**config.mk**
```make
export PLATFORM = asap7
export DESIGN_NAME = run_control
export DESIGN_NICKNAME = d
export VERILOG_FILES = /design/src/rtl/run_control.sv
export SDC_FILE = /design/constraint.sdc
export NUM_CORES = 1
export LEC_CHECK = 0
export BUFFER_PORTS_ARGS = -buffer_cell BUFx4_ASAP7_75t_R
export CORE_UTILIZATION = 55
export CORNER = BC
export CTS_BUF_LIST = BUFx4_ASAP7_75t_R
export DETAILED_ROUTE_END_ITERATION = 12
export PLACE_DENSITY = 0.83
export SETUP_SLACK_MARGIN = 5.0
export SYNTH_ARGS = -nofsm -noshare
export SYNTH_HDL_FRONTEND = slang
export SYNTH_SLANG_ARGS = --single-unit
```
**constraint.sdc**
```tcl
# times in ps, capacitances in fF
create_clock -name clk -period 270 [get_ports clk]
set_input_delay 13.5 -clock clk [delete_from_list [all_inputs] [get_ports clk]]
set_output_delay 13.5 -clock clk [all_outputs]
set_load 3 [all_outputs]
```
**src/rtl/run_control.sv**
```systemverilog
// Run/step/halt sequencer for the nic8 core: drives the CPU register-load enable and counts retired cycles.
// Optional PC breakpoint logic is compiled in when the BREAKPOINT_EN macro is defined.
module run_control #(
  parameter int unsigned COUNT_W      = 16,
  parameter bit          RUN_AT_RESET = 1'b1
) (
  input  logic               clk,
  input  logic               reset,
  input  logic               cmd_valid,
  input  logic [1:0]         cmd_op,
  input  logic [COUNT_W-1:0] cmd_arg,
  output logic               cmd_ready,
  input  logic [7:0]         pc,
  input  logic [7:0]         bp_addr,
  input  logic               bp_arm,
  output logic               cpu_en,
  output logic [1:0]         state,
  output logic [1:0]         halt_cause,
  output logic [COUNT_W-1:0] retired
);

  localparam int unsigned OP_W = 2;

  typedef enum logic [1:0] {
    ST_HALTED   = 2'd0,
    ST_RUNNING  = 2'd1,
    ST_COUNTING = 2'd2
  } state_t;

  typedef enum logic [1:0] {
    HC_NONE       = 2'd0,
    HC_CMD        = 2'd1,
    HC_COUNT_DONE = 2'd2,
    HC_BREAKPOINT = 2'd3
  } cause_t;

  localparam logic [OP_W-1:0] OP_HALT  = OP_W'(0);
  localparam logic [OP_W-1:0] OP_RUN   = OP_W'(1);
  localparam logic [OP_W-1:0] OP_STEP  = OP_W'(2);
  localparam logic [OP_W-1:0] OP_RUN_N = OP_W'(3);

  localparam state_t RESET_STATE = RUN_AT_RESET ? ST_RUNNING : ST_HALTED;

  state_t               state_q, state_d;
  cause_t               cause_q, cause_d;
  logic [COUNT_W-1:0]   remaining_q, remaining_d;
  logic [COUNT_W-1:0]   retired_q;
  logic                 accept;
  logic                 bp_hit;
  logic                 last_count;

  assign cmd_ready = (state_q == ST_HALTED) || (cmd_op == OP_HALT);
  assign accept    = cmd_valid && cmd_ready;

`ifdef BREAKPOINT_EN
  logic skip_bp_q, skip_bp_d;

  // First cycle after resuming ignores a match so the breakpoint instruction itself can execute.
  assign bp_hit = bp_arm && (pc == bp_addr) && !skip_bp_q && (state_q != ST_HALTED);
  assign skip_bp_d = (state_q == ST_HALTED) && (state_d != ST_HALTED);

  always_ff @(posedge clk) begin
    if (reset) skip_bp_q <= 1'b0;
    else       skip_bp_q <= skip_bp_d;
  end
`else
  logic unused_bp;

  assign bp_hit    = 1'b0;
  assign unused_bp = ^{pc, bp_addr, bp_arm};
`endif

  // Enable depends only on registered state and pc; reset forces it low.
  assign cpu_en     = !reset && (state_q != ST_HALTED) && !bp_hit;
  assign last_count = (state_q == ST_COUNTING) && cpu_en && (remaining_q == COUNT_W'(1));

  // Next-state logic; halt cause priority is breakpoint, then count done, then command.
  always_comb begin
    state_d     = state_q;
    cause_d     = cause_q;
    remaining_d = remaining_q;
    unique case (state_q)
      ST_HALTED: begin
        if (accept) begin
          unique case (cmd_op)
            OP_RUN: state_d = ST_RUNNING;
            OP_STEP: begin
              state_d     = ST_COUNTING;
              remaining_d = COUNT_W'(1);
            end
            OP_RUN_N: begin
              if (cmd_arg != '0) begin
                state_d     = ST_COUNTING;
                remaining_d = cmd_arg;
              end else begin
                cause_d = HC_COUNT_DONE;
              end
            end
            default: ;
          endcase
        end
      end
      ST_RUNNING, ST_COUNTING: begin
        if ((state_q == ST_COUNTING) && cpu_en) remaining_d = remaining_q - COUNT_W'(1);
        if (bp_hit) begin
          state_d     = ST_HALTED;
          cause_d     = HC_BREAKPOINT;
          remaining_d = '0;
        end else if (last_count) begin
          state_d = ST_HALTED;
          cause_d = HC_COUNT_DONE;
        end else if (accept && (cmd_op == OP_HALT)) begin
          state_d = ST_HALTED;
          cause_d = HC_CMD;
        end
      end
      default: state_d = ST_HALTED;
    endcase
  end

  always_ff @(posedge clk) begin
    if (reset) begin
      state_q     <= RESET_STATE;
      cause_q     <= HC_NONE;
      remaining_q <= '0;
    end else begin
      state_q     <= state_d;
      cause_q     <= cause_d;
      remaining_q <= remaining_d;
    end
  end

  // Retired-cycle counter wraps naturally at its width.
  always_ff @(posedge clk) begin
    if (reset)       retired_q <= '0;
    else if (cpu_en) retired_q <= retired_q + COUNT_W'(1);
  end

  assign state      = state_q;
  assign halt_cause = cause_q;
  assign retired    = retired_q;

endmodule

```
**asap7_excerpts/config.mk**
```make
# Excerpt of asap7/config.mk
# A value set with ?= is a default, which the design's own settings replace.
export DONT_USE_CELLS          = *x1p*_ASAP7* *xp*_ASAP7*
export DONT_USE_CELLS          += SDF* ICG*
export PLACE_DENSITY ?= 0.60
export MIN_ROUTING_LAYER       ?= M2
export MIN_CLK_ROUTING_LAYER   ?= M4
export MAX_ROUTING_LAYER       ?= M7
```
**asap7_excerpts/tech.lef**
```lef
# Excerpt of asap7/lef/asap7_tech_1x_201209.lef
LAYER M1
  TYPE ROUTING ;
  DIRECTION VERTICAL ;
  PITCH 0.036 ;
  WIDTH 0.018 ;
END M1
LAYER M2
  TYPE ROUTING ;
  DIRECTION HORIZONTAL ;
  WIDTH 0.018 ;
  PITCH 0.045 0.036 ;
END M2
LAYER M3
  TYPE ROUTING ;
  DIRECTION VERTICAL ;
  PITCH 0.036 ;
  WIDTH 0.018 ;
END M3
LAYER M4
  TYPE ROUTING ;
  DIRECTION HORIZONTAL ;
  PITCH 0.048 ;
  WIDTH 0.024 ;
END M4
LAYER M5
  TYPE ROUTING ;
  DIRECTION VERTICAL ;
  PITCH 0.048 ;
  WIDTH 0.024 ;
END M5
LAYER M6
  TYPE ROUTING ;
  DIRECTION HORIZONTAL ;
  PITCH 0.064 ;
  WIDTH 0.032 ;
END M6
LAYER M7
  TYPE ROUTING ;
  DIRECTION VERTICAL ;
  PITCH 0.064 ;
  WIDTH 0.032 ;
  TYPE ROUTING ;
  DIRECTION VERTICAL ;
END M7
# Excerpt of asap7/lef/asap7sc7p5t_28_R_1x_220121a.lef
SITE asap7sc7p5t
  CLASS CORE ;
  SIZE 0.054 BY 0.270 ;
END asap7sc7p5t
```
**asap7_excerpts/setRC.tcl**
```tcl
# Excerpt of asap7/setRC.tcl
# Resistance in kohm and capacitance in fF, per um of wire. Final timing uses extracted values instead.
set_layer_rc -layer M2 -resistance 4.62311E-02 -capacitance 1.84542E-01
set_layer_rc -layer M3 -resistance 3.63251E-02 -capacitance 1.53955E-01
set_layer_rc -layer M4 -resistance 2.03083E-02 -capacitance 1.89434E-01
set_layer_rc -layer M5 -resistance 1.93005E-02 -capacitance 1.71593E-01
set_layer_rc -layer M6 -resistance 1.18619E-02 -capacitance 1.76146E-01
set_layer_rc -layer M7 -resistance 1.25311E-02 -capacitance 1.47030E-01
set_wire_rc -signal -resistance 3.23151E-02 -capacitance 1.73323E-01
set_wire_rc -clock -resistance 5.13971E-02 -capacitance 1.44549E-01
```
**asap7_excerpts/cells.lib**
```liberty
/* Excerpt of the cell library that the flow read, with its values unchanged. Cells: for some kinds
   of gate, the type with the most instances after synthesis. It also covers part of the worst setup
   path after layout. Some of that path's arcs have their delay table, in full. The other tables are
   samples, cut to their first index points. Units and nominal conditions, the same in each file,
   are given once. Everything else is left out. */
/* asap7/lib/NLDM/asap7sc7p5t_AO_RVT_FF_nldm_211120.lib.gz */
library (asap7sc7p5t_AO_RVT_FF_nldm_211120) {
  delay_model : table_lookup;
  capacitive_load_unit (1,ff);
  leakage_power_unit : "1pW";
  time_unit : "1ps";
  voltage_unit : "1V";
  nom_temperature : 0;
  nom_voltage : 0.77;
  operating_conditions (PVT_0P77V_0C) {
    process : 1;
    temperature : 0;
    voltage : 0.77;
  }
  lu_table_template (delay_template_7x7_x1) {
    variable_1 : input_net_transition;
    variable_2 : total_output_net_capacitance;
  }
  cell (AO21x1_ASAP7_75t_R) {
    area : 0.08748;
    leakage_power () {
      value : 82.0151;
    }
    pin (Y) {
      direction : output;
      function : "(A1 * A2) + (B)";
    }
    pin (A1) {
      direction : input;
      capacitance : 0.620008;
      rise_capacitance : 0.620008;
      fall_capacitance : 0.611597;
    }
    pin (A2) {
      direction : input;
      capacitance : 0.634173;
      rise_capacitance : 0.634173;
      fall_capacitance : 0.634001;
    }
    pin (B) {
      direction : input;
      capacitance : 0.634463;
      rise_capacitance : 0.626818;
      fall_capacitance : 0.634463;
    }
  }
  cell (AO21x2_ASAP7_75t_R) {
    area : 0.10206;
    pin (Y) {
      direction : output;
      function : "(A1 * A2) + (B)";
      timing () {
        related_pin : "A2";
        timing_sense : positive_unate;
        timing_type : combinational;
        cell_fall (delay_template_7x7_x1) {
          index_1 ("5, 10, 20, 40, 80, 160, 320");
          index_2 ("1.44, 2.88, 5.76, 11.52, 23.04, 46.08, 92.16");
          values ( \
            "16.7343, 19.2061, 23.3113, 30.533, 44.1168, 70.8559, 124.174", \
            "18.0613, 20.5338, 24.6547, 31.8668, 45.4693, 72.2183, 125.54", \
            "21.1075, 23.5467, 27.6445, 34.8209, 48.4105, 75.1648, 128.49", \
            "25.8621, 28.4088, 32.6052, 39.9467, 53.5583, 80.3119, 133.636", \
            "32.5199, 35.1963, 39.4532, 46.8562, 60.6122, 87.4001, 140.715", \
            "41.918, 44.8302, 49.3718, 56.8789, 70.5378, 97.3706, 150.884", \
            "55.5977, 58.8653, 63.8751, 71.8558, 85.725, 112.469, 165.646" \
          );
        }
      }
    }
    pin (A1) {
      direction : input;
      capacitance : 0.619635;
      rise_capacitance : 0.619635;
      fall_capacitance : 0.612907;
    }
    pin (A2) {
      direction : input;
      capacitance : 0.635558;
      rise_capacitance : 0.635482;
      fall_capacitance : 0.635558;
    }
    pin (B) {
      direction : input;
      capacitance : 0.635811;
      rise_capacitance : 0.628616;
      fall_capacitance : 0.635811;
    }
  }
}
/* asap7/lib/NLDM/asap7sc7p5t_INVBUF_RVT_FF_nldm_220122.lib.gz */
library (asap7sc7p5t_INVBUF_RVT_FF_nldm_211120) {
  cell (INVx1_ASAP7_75t_R) {
    area : 0.04374;
    leakage_power () {
      value : 32.6162;
    }
    pin (Y) {
      direction : output;
      function : "!A";
    }
    pin (A) {
      direction : input;
      capacitance : 0.683716;
      rise_capacitance : 0.683678;
      fall_capacitance : 0.683716;
    }
  }
}
/* asap7/lib/NLDM/asap7sc7p5t_SIMPLE_RVT_FF_nldm_211120.lib.gz */
library (asap7sc7p5t_SIMPLE_RVT_FF_nldm_250407) {
  lu_table_template (delay_template_7x7) {
    variable_1 : input_net_transition;
    variable_2 : total_output_net_capacitance;
  }
  power_lut_template (power_template_7x7) {
    variable_1 : input_transition_time;
    variable_2 : total_output_net_capacitance;
  }
  cell (AND3x1_ASAP7_75t_R) {
    area : 0.08748;
    cell_leakage_power : 64.4823;
    leakage_power () {
      value : 64.4823;
    }
    pin (Y) {
      direction : output;
      function : "(A * B * C)";
      internal_power () {
        related_pin : "C";
        rise_power (power_template_7x7) {
          index_1 ("5, 10");
          index_2 ("0.72, 1.44");
          values ( \
            "0.362125, 0.371959", \
            "0.351447, 0.361175" \
          );
        }
      }
    }
    pin (A) {
      direction : input;
      capacitance : 0.653322;
      rise_capacitance : 0.652422;
      fall_capacitance : 0.653322;
    }
    pin (B) {
      direction : input;
      capacitance : 0.612447;
      rise_capacitance : 0.612447;
      fall_capacitance : 0.601276;
    }
    pin (C) {
      direction : input;
      capacitance : 0.645417;
      rise_capacitance : 0.645417;
      fall_capacitance : 0.633478;
    }
  }
  cell (NAND2x1_ASAP7_75t_R) {
    area : 0.08748;
    cell_leakage_power : 73.0228;
    leakage_power () {
      value : 73.0228;
    }
    pin (Y) {
      direction : output;
      function : "(!A) + (!B)";
    }
    pin (A) {
      direction : input;
      capacitance : 1.07898;
      rise_capacitance : 1.07898;
      fall_capacitance : 1.04531;
    }
    pin (B) {
      direction : input;
      capacitance : 1.08055;
      rise_capacitance : 1.07894;
      fall_capacitance : 1.08055;
    }
  }
  cell (OR5x1_ASAP7_75t_R) {
    area : 0.11664;
    pin (Y) {
      direction : output;
      function : "(A) + (B) + (C) + (D) + (E)";
      timing () {
        related_pin : "C";
        timing_sense : positive_unate;
        timing_type : combinational;
        cell_fall (delay_template_7x7) {
          index_1 ("5, 10, 20, 40, 80, 160, 320");
          index_2 ("0.72, 1.44, 2.88, 5.76, 11.52, 23.04, 46.08");
          values ( \
            "29.7342, 32.9143, 38.0693, 46.563, 61.2939, 88.5743, 141.993", \
            "30.6795, 33.8577, 39.0094, 47.5047, 62.2355, 89.54, 142.947", \
            "32.4741, 35.6496, 40.7989, 49.2955, 64.0319, 91.3211, 144.733", \
            "35.7405, 38.9704, 44.1566, 52.6885, 67.4474, 94.7496, 148.139", \
            "40.6715, 43.9765, 49.3429, 58.0988, 73.124, 100.549, 154.001", \
            "48.8954, 52.3934, 57.9426, 66.8773, 82.0493, 109.69, 163.447", \
            "62.9215, 66.7393, 72.7266, 82.1166, 97.534, 125.382, 179.063" \
          );
        }
      }
    }
    pin (A) {
      direction : input;
      capacitance : 0.56734;
      rise_capacitance : 0.56734;
      fall_capacitance : 0.565436;
    }
    pin (B) {
      direction : input;
      capacitance : 0.522478;
      rise_capacitance : 0.511084;
      fall_capacitance : 0.522478;
    }
    pin (C) {
      direction : input;
      capacitance : 0.520474;
      rise_capacitance : 0.508527;
      fall_capacitance : 0.520474;
    }
    pin (D) {
      direction : input;
      capacitance : 0.52088;
      rise_capacitance : 0.508005;
      fall_capacitance : 0.52088;
    }
    pin (E) {
      direction : input;
      capacitance : 0.561649;
      rise_capacitance : 0.547954;
      fall_capacitance : 0.561649;
    }
  }
}
/* asap7/lib/NLDM/asap7sc7p5t_SEQ_RVT_FF_nldm_220123.lib */
library (asap7sc7p5t_SEQ_RVT_FF_nldm_220123) {
  power_lut_template (passive_power_template_7x1) {
    variable_1 : input_transition_time;
  }
  cell (DFFHQNx1_ASAP7_75t_R) {
    area : 0.2916;
    leakage_power () {
      value : 150.698;
    }
    pin (QN) {
      direction : output;
      function : "IQN";
    }
    pin (CLK) {
      direction : input;
      capacitance : 0.52201;
      rise_capacitance : 0.517449;
      fall_capacitance : 0.52201;
      internal_power () {
        when : "(!D * !QN)";
        fall_power (passive_power_template_7x1) {
          index_1 ("5, 10");
          values ( \
            "0.729938, 0.724046" \
          );
        }
      }
    }
    pin (D) {
      direction : input;
      capacitance : 0.62135;
      rise_capacitance : 0.62135;
      fall_capacitance : 0.619256;
    }
    ff (IQN,IQNN) {
      clocked_on : "CLK";
      next_state : "!D";
    }
  }
}
```
**Word-level counts from Yosys, hierarchy flattened**

Index checks and enable logic that the tools add are counted.

- Flip-flop bits (word level): 36
- Output and inout bits: 22
- Logic and storage cells: 53

- Add/sub/neg operators: 2
- Equal/unequal tests: 14
- Multiplexer cells: 17
- Reduce and logical (&&, ||, !) cells: 16

Operator list:

| kind | count |
|---|---|
| 16-bit one-hot mux with 2 select lines | 2 |
| 16-bit 2-to-1 mux | 3 |
| 2-bit 2-to-1 mux | 9 |
| 16-bit by 1-bit adder with 16-bit output, second input constant | 1 |
| 16-bit by 1-bit == test with 1-bit output, second input constant | 1 |
| 16-bit nonzero test | 1 |
| 16-bit by 1-bit subtractor with 16-bit output, second input constant | 1 |
| 5-bit AND reduction | 2 |
| 2-bit one-hot mux with 2 select lines | 2 |
| 2-bit == test, second input constant | 3 |
| 2-bit inequality test, second input constant | 3 |
| 3-bit inequality test, second input constant | 2 |
| 2-bit one-hot mux with 3 select lines | 1 |
| 1-bit logical AND | 5 |
| 2-bit by 1-bit == test with 1-bit output, second input constant | 2 |
| 2-bit logical NOT | 2 |
| 4-bit by 1-bit inequality test with 1-bit output, second input constant | 1 |
| 4-bit AND reduction | 1 |
| 2-bit nonzero test | 2 |
| 3-bit by 1-bit inequality test with 1-bit output, second input constant | 1 |
| 2-bit by 1-bit inequality test with 1-bit output, second input constant | 1 |
| 2-bit OR reduction | 1 |
| 1-bit logical NOT | 1 |
| 1-bit logical OR | 1 |

**Longest topological paths before layout**

- Word-level depth: 7
- Gate-level depth with buffers: 8
- Gate-level depth less buffers: 6

**Least setup slack after synthesis**

No wires, ideal clock.

- Path type: register to register
- Start: reg state_q[1], in the netlist state[1]
- End: reg retired_q[15], in the netlist retired[15]
- Data arrival time: 219.8 ps
- Data required time: 255.1 ps
- Slack: 35.3 ps
- Stages on the path, launching flop included: 9
- Clock period less this slack: 234.7 ps
- Cells stage by stage: DFFHQNx1 > BUFx6f > AO21x2 > OR5x1 > BUFx3 > OR4x1 > OR4x1 > XNOR2x1 > AND2x4

- Cells in the longest elaborated chain, start to end: 2

RTL lines:

| what | RTL line | text |
|---|---|---|
| start, declared | 44 | `state_t state_q, state_d;` |
| start signal, assigned | 127 | `state_q <= state_d;` |
| 2-bit nonzero test | 74 | `assign cpu_en = !reset && (state_q != ST_HALTED) && !bp_hit;` |
| 1-bit logical AND | 74 |  |
| end signal, assigned | 136 | `else if (cpu_en) retired_q <= retired_q + COUNT_W'(1);` |
| end, declared | 47 | `logic [COUNT_W-1:0] retired_q;` |

No other way between the ends.
A chain may end at the register's enable or synchronous reset.

**Worst setup path in the final report**

- Start: reg state_q[0], in the netlist state[0]
- End: reg retired_q[15], in the netlist retired[15]

Same word-level chain as after synthesis.

**The excerpt's cells in the synthesized netlist**

Instances and area:

| library cell | count | total area (µm²) |
|---|---|---|
| DFFHQNx1 | 36 | 10.498 |
| INVx1 | 30 | 1.312 |
| AND3x1 | 22 | 1.925 |
| NAND2x1 | 21 | 1.837 |
| AO21x1 | 16 | 1.400 |
| OR5x1 | 2 | 0.233 |
| AO21x2 | 1 | 0.102 |
| types not in the excerpt (27) | 119 | 12.903 |
| total | 247 | 30.210 |

**Slew, load and delay along the final worst setup path**

With extracted wires. A load is pins plus wire; the timer also models wire resistance, so a delay can differ from the table's value at that load.

- Path type: register to register
- Launch clock arrival: 40.6 ps

Arcs:

| library cell | timing arc | edge in and out | input wire delay (ps) | slew at the input (ps) | load capacitance (fF) | cell delay (ps) | arrival at the output (ps) |
|---|---|---|---|---|---|---|---|
| DFFHQNx1 | CLK->QN | rise->fall | 0.0 | 16.1 | 5.72 | 53.2 | 93.8 |
| AO21x2 | A2->Y | fall->fall | 0.3 | 39.2 | 4.46 | 30.4 | 124.4 |
| OR5x1 | C->Y | fall->fall | 0.3 | 16.8 | 2.03 | 37.0 | 161.7 |
| OR4x1 | D->Y | fall->fall | 0.4 | 19.0 | 4.10 | 38.4 | 200.5 |
| OR4x1 | D->Y | fall->fall | 0.4 | 28.1 | 2.40 | 34.7 | 235.6 |
| XNOR2x1 | B->Y | fall->fall | 0.1 | 19.2 | 1.22 | 18.4 | 254.1 |
| AND2x4 | B->Y | fall->fall | 0.1 | 11.9 | 0.74 | 14.0 | 268.2 |

- Data arrival time: 268.3 ps
- Data required time: 309.6 ps
- Slack: 41.3 ps

==> impl_metrics.toml <==
[outcome]
status = "finished, final reports clean"

[logic_synthesis]
syn_inst = 247
avgSynthCellArea_um2 = 0.1223
synth_warnings = 1
synth-seq-cells = 36
syn-num-nets = 285
synth_seq_area_share_pct = 34.75
synth_flop_cell = "DFFHQNx1"
netlist_area_um2 = 30.21
synth_cell_types = 34
synthArstFlopShare_pct = 0

[pwr]
p_sw_w = 0.0001486
p_per_area_nw_per_um2 = 13830
power_frac_comb_pct = 31.0
internal_power_w = 0.0003516
pwr-share-clk_pct = 24.8
switching_share_pct = 29.71
vdd_drop_max_mv = 3.209
total_power_w = 0.0005002
p_leak_nw = 23.81
p_seq_share_pct = 44.2

[layout]
drive_above_1_share_pct = 34.95
final_common_cell = "BUFx4"
synthToLayoutAreaGrowth_pct = 19.69
layout_common_cells = "BUFx4 (48), DFFHQNx1 (36), INVx1 (30)"
nets = 326
diodes = 0

[timing]
setup_viol = 0
slew-limit-headroom_pct = 73.87
drv_slew = 0
finalHoldViolCount = 0
final.min_clock_period_ps = 228.7
rsz0062_at_grt = "no"
tightest_slew_ps = 83.61
skew_ps = 2.149
fin_tns_setup_ps = 0
fmax_mhz = 4373
fin_crit_sh_pct = 84.69

[route]
viasPerCell = 6.758
vias = 2318
ant_nets = 0
drt_iter0_drc = 71
first_pass_iters = 4
wire_per_inst_um = 1.630
drcViolationCount = 0
drt_wl_total_um = 559

[clock_tree]
clk_latency_ps = 41
cts_buffers = 5
cts_setup_buffers = 0
clk_pin_slew_ps = 16
cts-hold-fix-buffers = 1
cts_root_buffer = "BUFx4"
htree_levels = 2
cts_tree = "built"
cts_resized = 0
clk_path_buf_depth = 2
clkSinkCount = 36

[setup_path]
crit_chain = "AO21x2, OR5x1, OR4x1, OR4x1, XNOR2x1, AND2x4"
critPathArrivalTime_ps = 268
worstPathMaxFanout = 7
path_delay_family = "simple AND/OR/NAND/NOR gates"
critPathSlowestCell = "DFFHQNx1"
worstSetupEndpointType = "flop"
cp_slowest_stage_delay_ps = 53
crit_required_ps = 310
path_buf_inv = 0
crit_top_cell = "OR4x1"
cp-start-kind = "flop"
path_class = "reg -> reg"

[floorplan]
fp.dieW_um = 9.411
rows = 27
pin_count = 60
die_height_um = 9.411
initial_core_util_pct = 56.43
die_area_um2 = 88.57
fp.coreArea_um2 = 53.54

[global_routing]
grt.overflow.total = 0
grt_max_degree = 31
grt_pass1_wl_um = 946
grt_usage_pct = 8.177
grt_pass1_vias = 2156

[place]
dp_hpwl_um = 419.5
gp_congestion = 0.5480
portBuffers = 42

[run]
drv_cap = 0

[hold_path]
min-delay-path-class = "in -> reg"
worst register-to-register path: cells and delay by family (launching register included):
| kind | cells | stage delay, ps |
|---|---|---|
| AOI/OAI and AO/OA | 1 | 31 |
| and+or+nand+nor | 4 | 125 |
| xor gates and xnor gates | 1 | 18 |
| DFF | 1 | 53 |
layout make-up:
cell class	instances	area, µm²
inverter	30	1.312
multi-input combinational	168	17.32
tap	54	1.575
clock buffer	6	0.6124
timing repair buffer	47	4.709
clock inverter	2	0.1312
sequential	36	10.50
fill	318	17.38
metrics by stage:
| stage | cells | worst slack [ps] | utilization (%) | hold WS (ps) | instance area [µm²] |
|---|---|---|---|---|---|
| after floorplan | 247 | 35.29 | - | 26.02 | 30.21 |
| after global placement | 334 | 39.34 | 66.01 | 35.19 | 35.34 |
| after detailed placement | 334 | 38.44 | 66.01 | 35.06 | 35.34 |
| after CTS | 343 | 41.87 | 67.54 | 0.6892 | 36.16 |
| after global routing | 343 | 35.80 | 67.54 | 0.3735 | 36.16 |
| final | 343 | 41.33 | 67.54 | 1.334 | 36.16 |
routing by layer:
metal | vias up | wire length (µm) | global-route usage [%] | part of all wire, %
M4 | 24 | 64 | 2.795 | 11
M5 | 0 | 21 | 2.872 | 3.8
M3 | 146 | 256 | 15.10 | 46
M2 | 1201 | 217 | 19.18 | 39
M1 | 947 | - | - | -
M6 | 0 | 0 | 0 | 0
M7 | - | 0 | 0 | 0
cells by family after synthesis:
| logic type | synth area share [%] |
|---|---|
| XOR/XNOR | 3.234 |
| flip-flops | 34.75 |
| AND/OR/NAND/NOR | 29.25 |
| buffers and inverters | 7.915 |
| AO/OA/AOI/OAI | 24.86 |
state kept, by name (all words and copies together) (netlist names):
signal / cells
state: 2
halt_cause: 2
retired: 16
remaining_q: 16
synth_stat cells (7+ instances only):
cell type   n  area share, %
OA21x2      8            2.7
AND3x1     22            6.4
DFFHQNx1   36             35
AO32x1     15            5.8
AO21x1     16            4.6
INVx1      30            4.3
NOR2x1      8            2.3
BUFx2      10            2.4
AOI21x1     8            3.1
OR4x1       7            2.4
AND2x2     18            5.2
NAND2x1    21            6.1
power by group through the flow:
stage / Combinational, W / Clock, W / Sequential [W]
floorplan: 0.000128 / 0 / 0.000226
global placement: 0.000154 / 0 / 0.000228
detailed placement: 0.000154 / 0 / 0.000228
CTS: 0.000155 / 0.000126 / 0.000221
global route: 0.000162 / 0.000131 / 0.000221
finish: 0.000155 / 0.000124 / 0.000221
worst paths after layout:
kind / from / endpoint / slack [ps] / depth (start not counted)
setup / recovery: state[0]$_SDFFE_PP1P_ / retired[15]$_SDFFE_PP0P_ / 41 / 6
hold / removal: cmd_arg[9] / remaining_q[9]$_SDFFE_PP0P_ / 1 / 4
hold reg to reg: halt_cause[0]$_SDFFE_PP0P_ / halt_cause[0]$_SDFFE_PP0P_ / 47 / 2
setup reg to reg: state[0]$_SDFFE_PP1P_ / retired[15]$_SDFFE_PP0P_ / 41 / 6
Note: power is estimated with default switching activity, not from simulation.
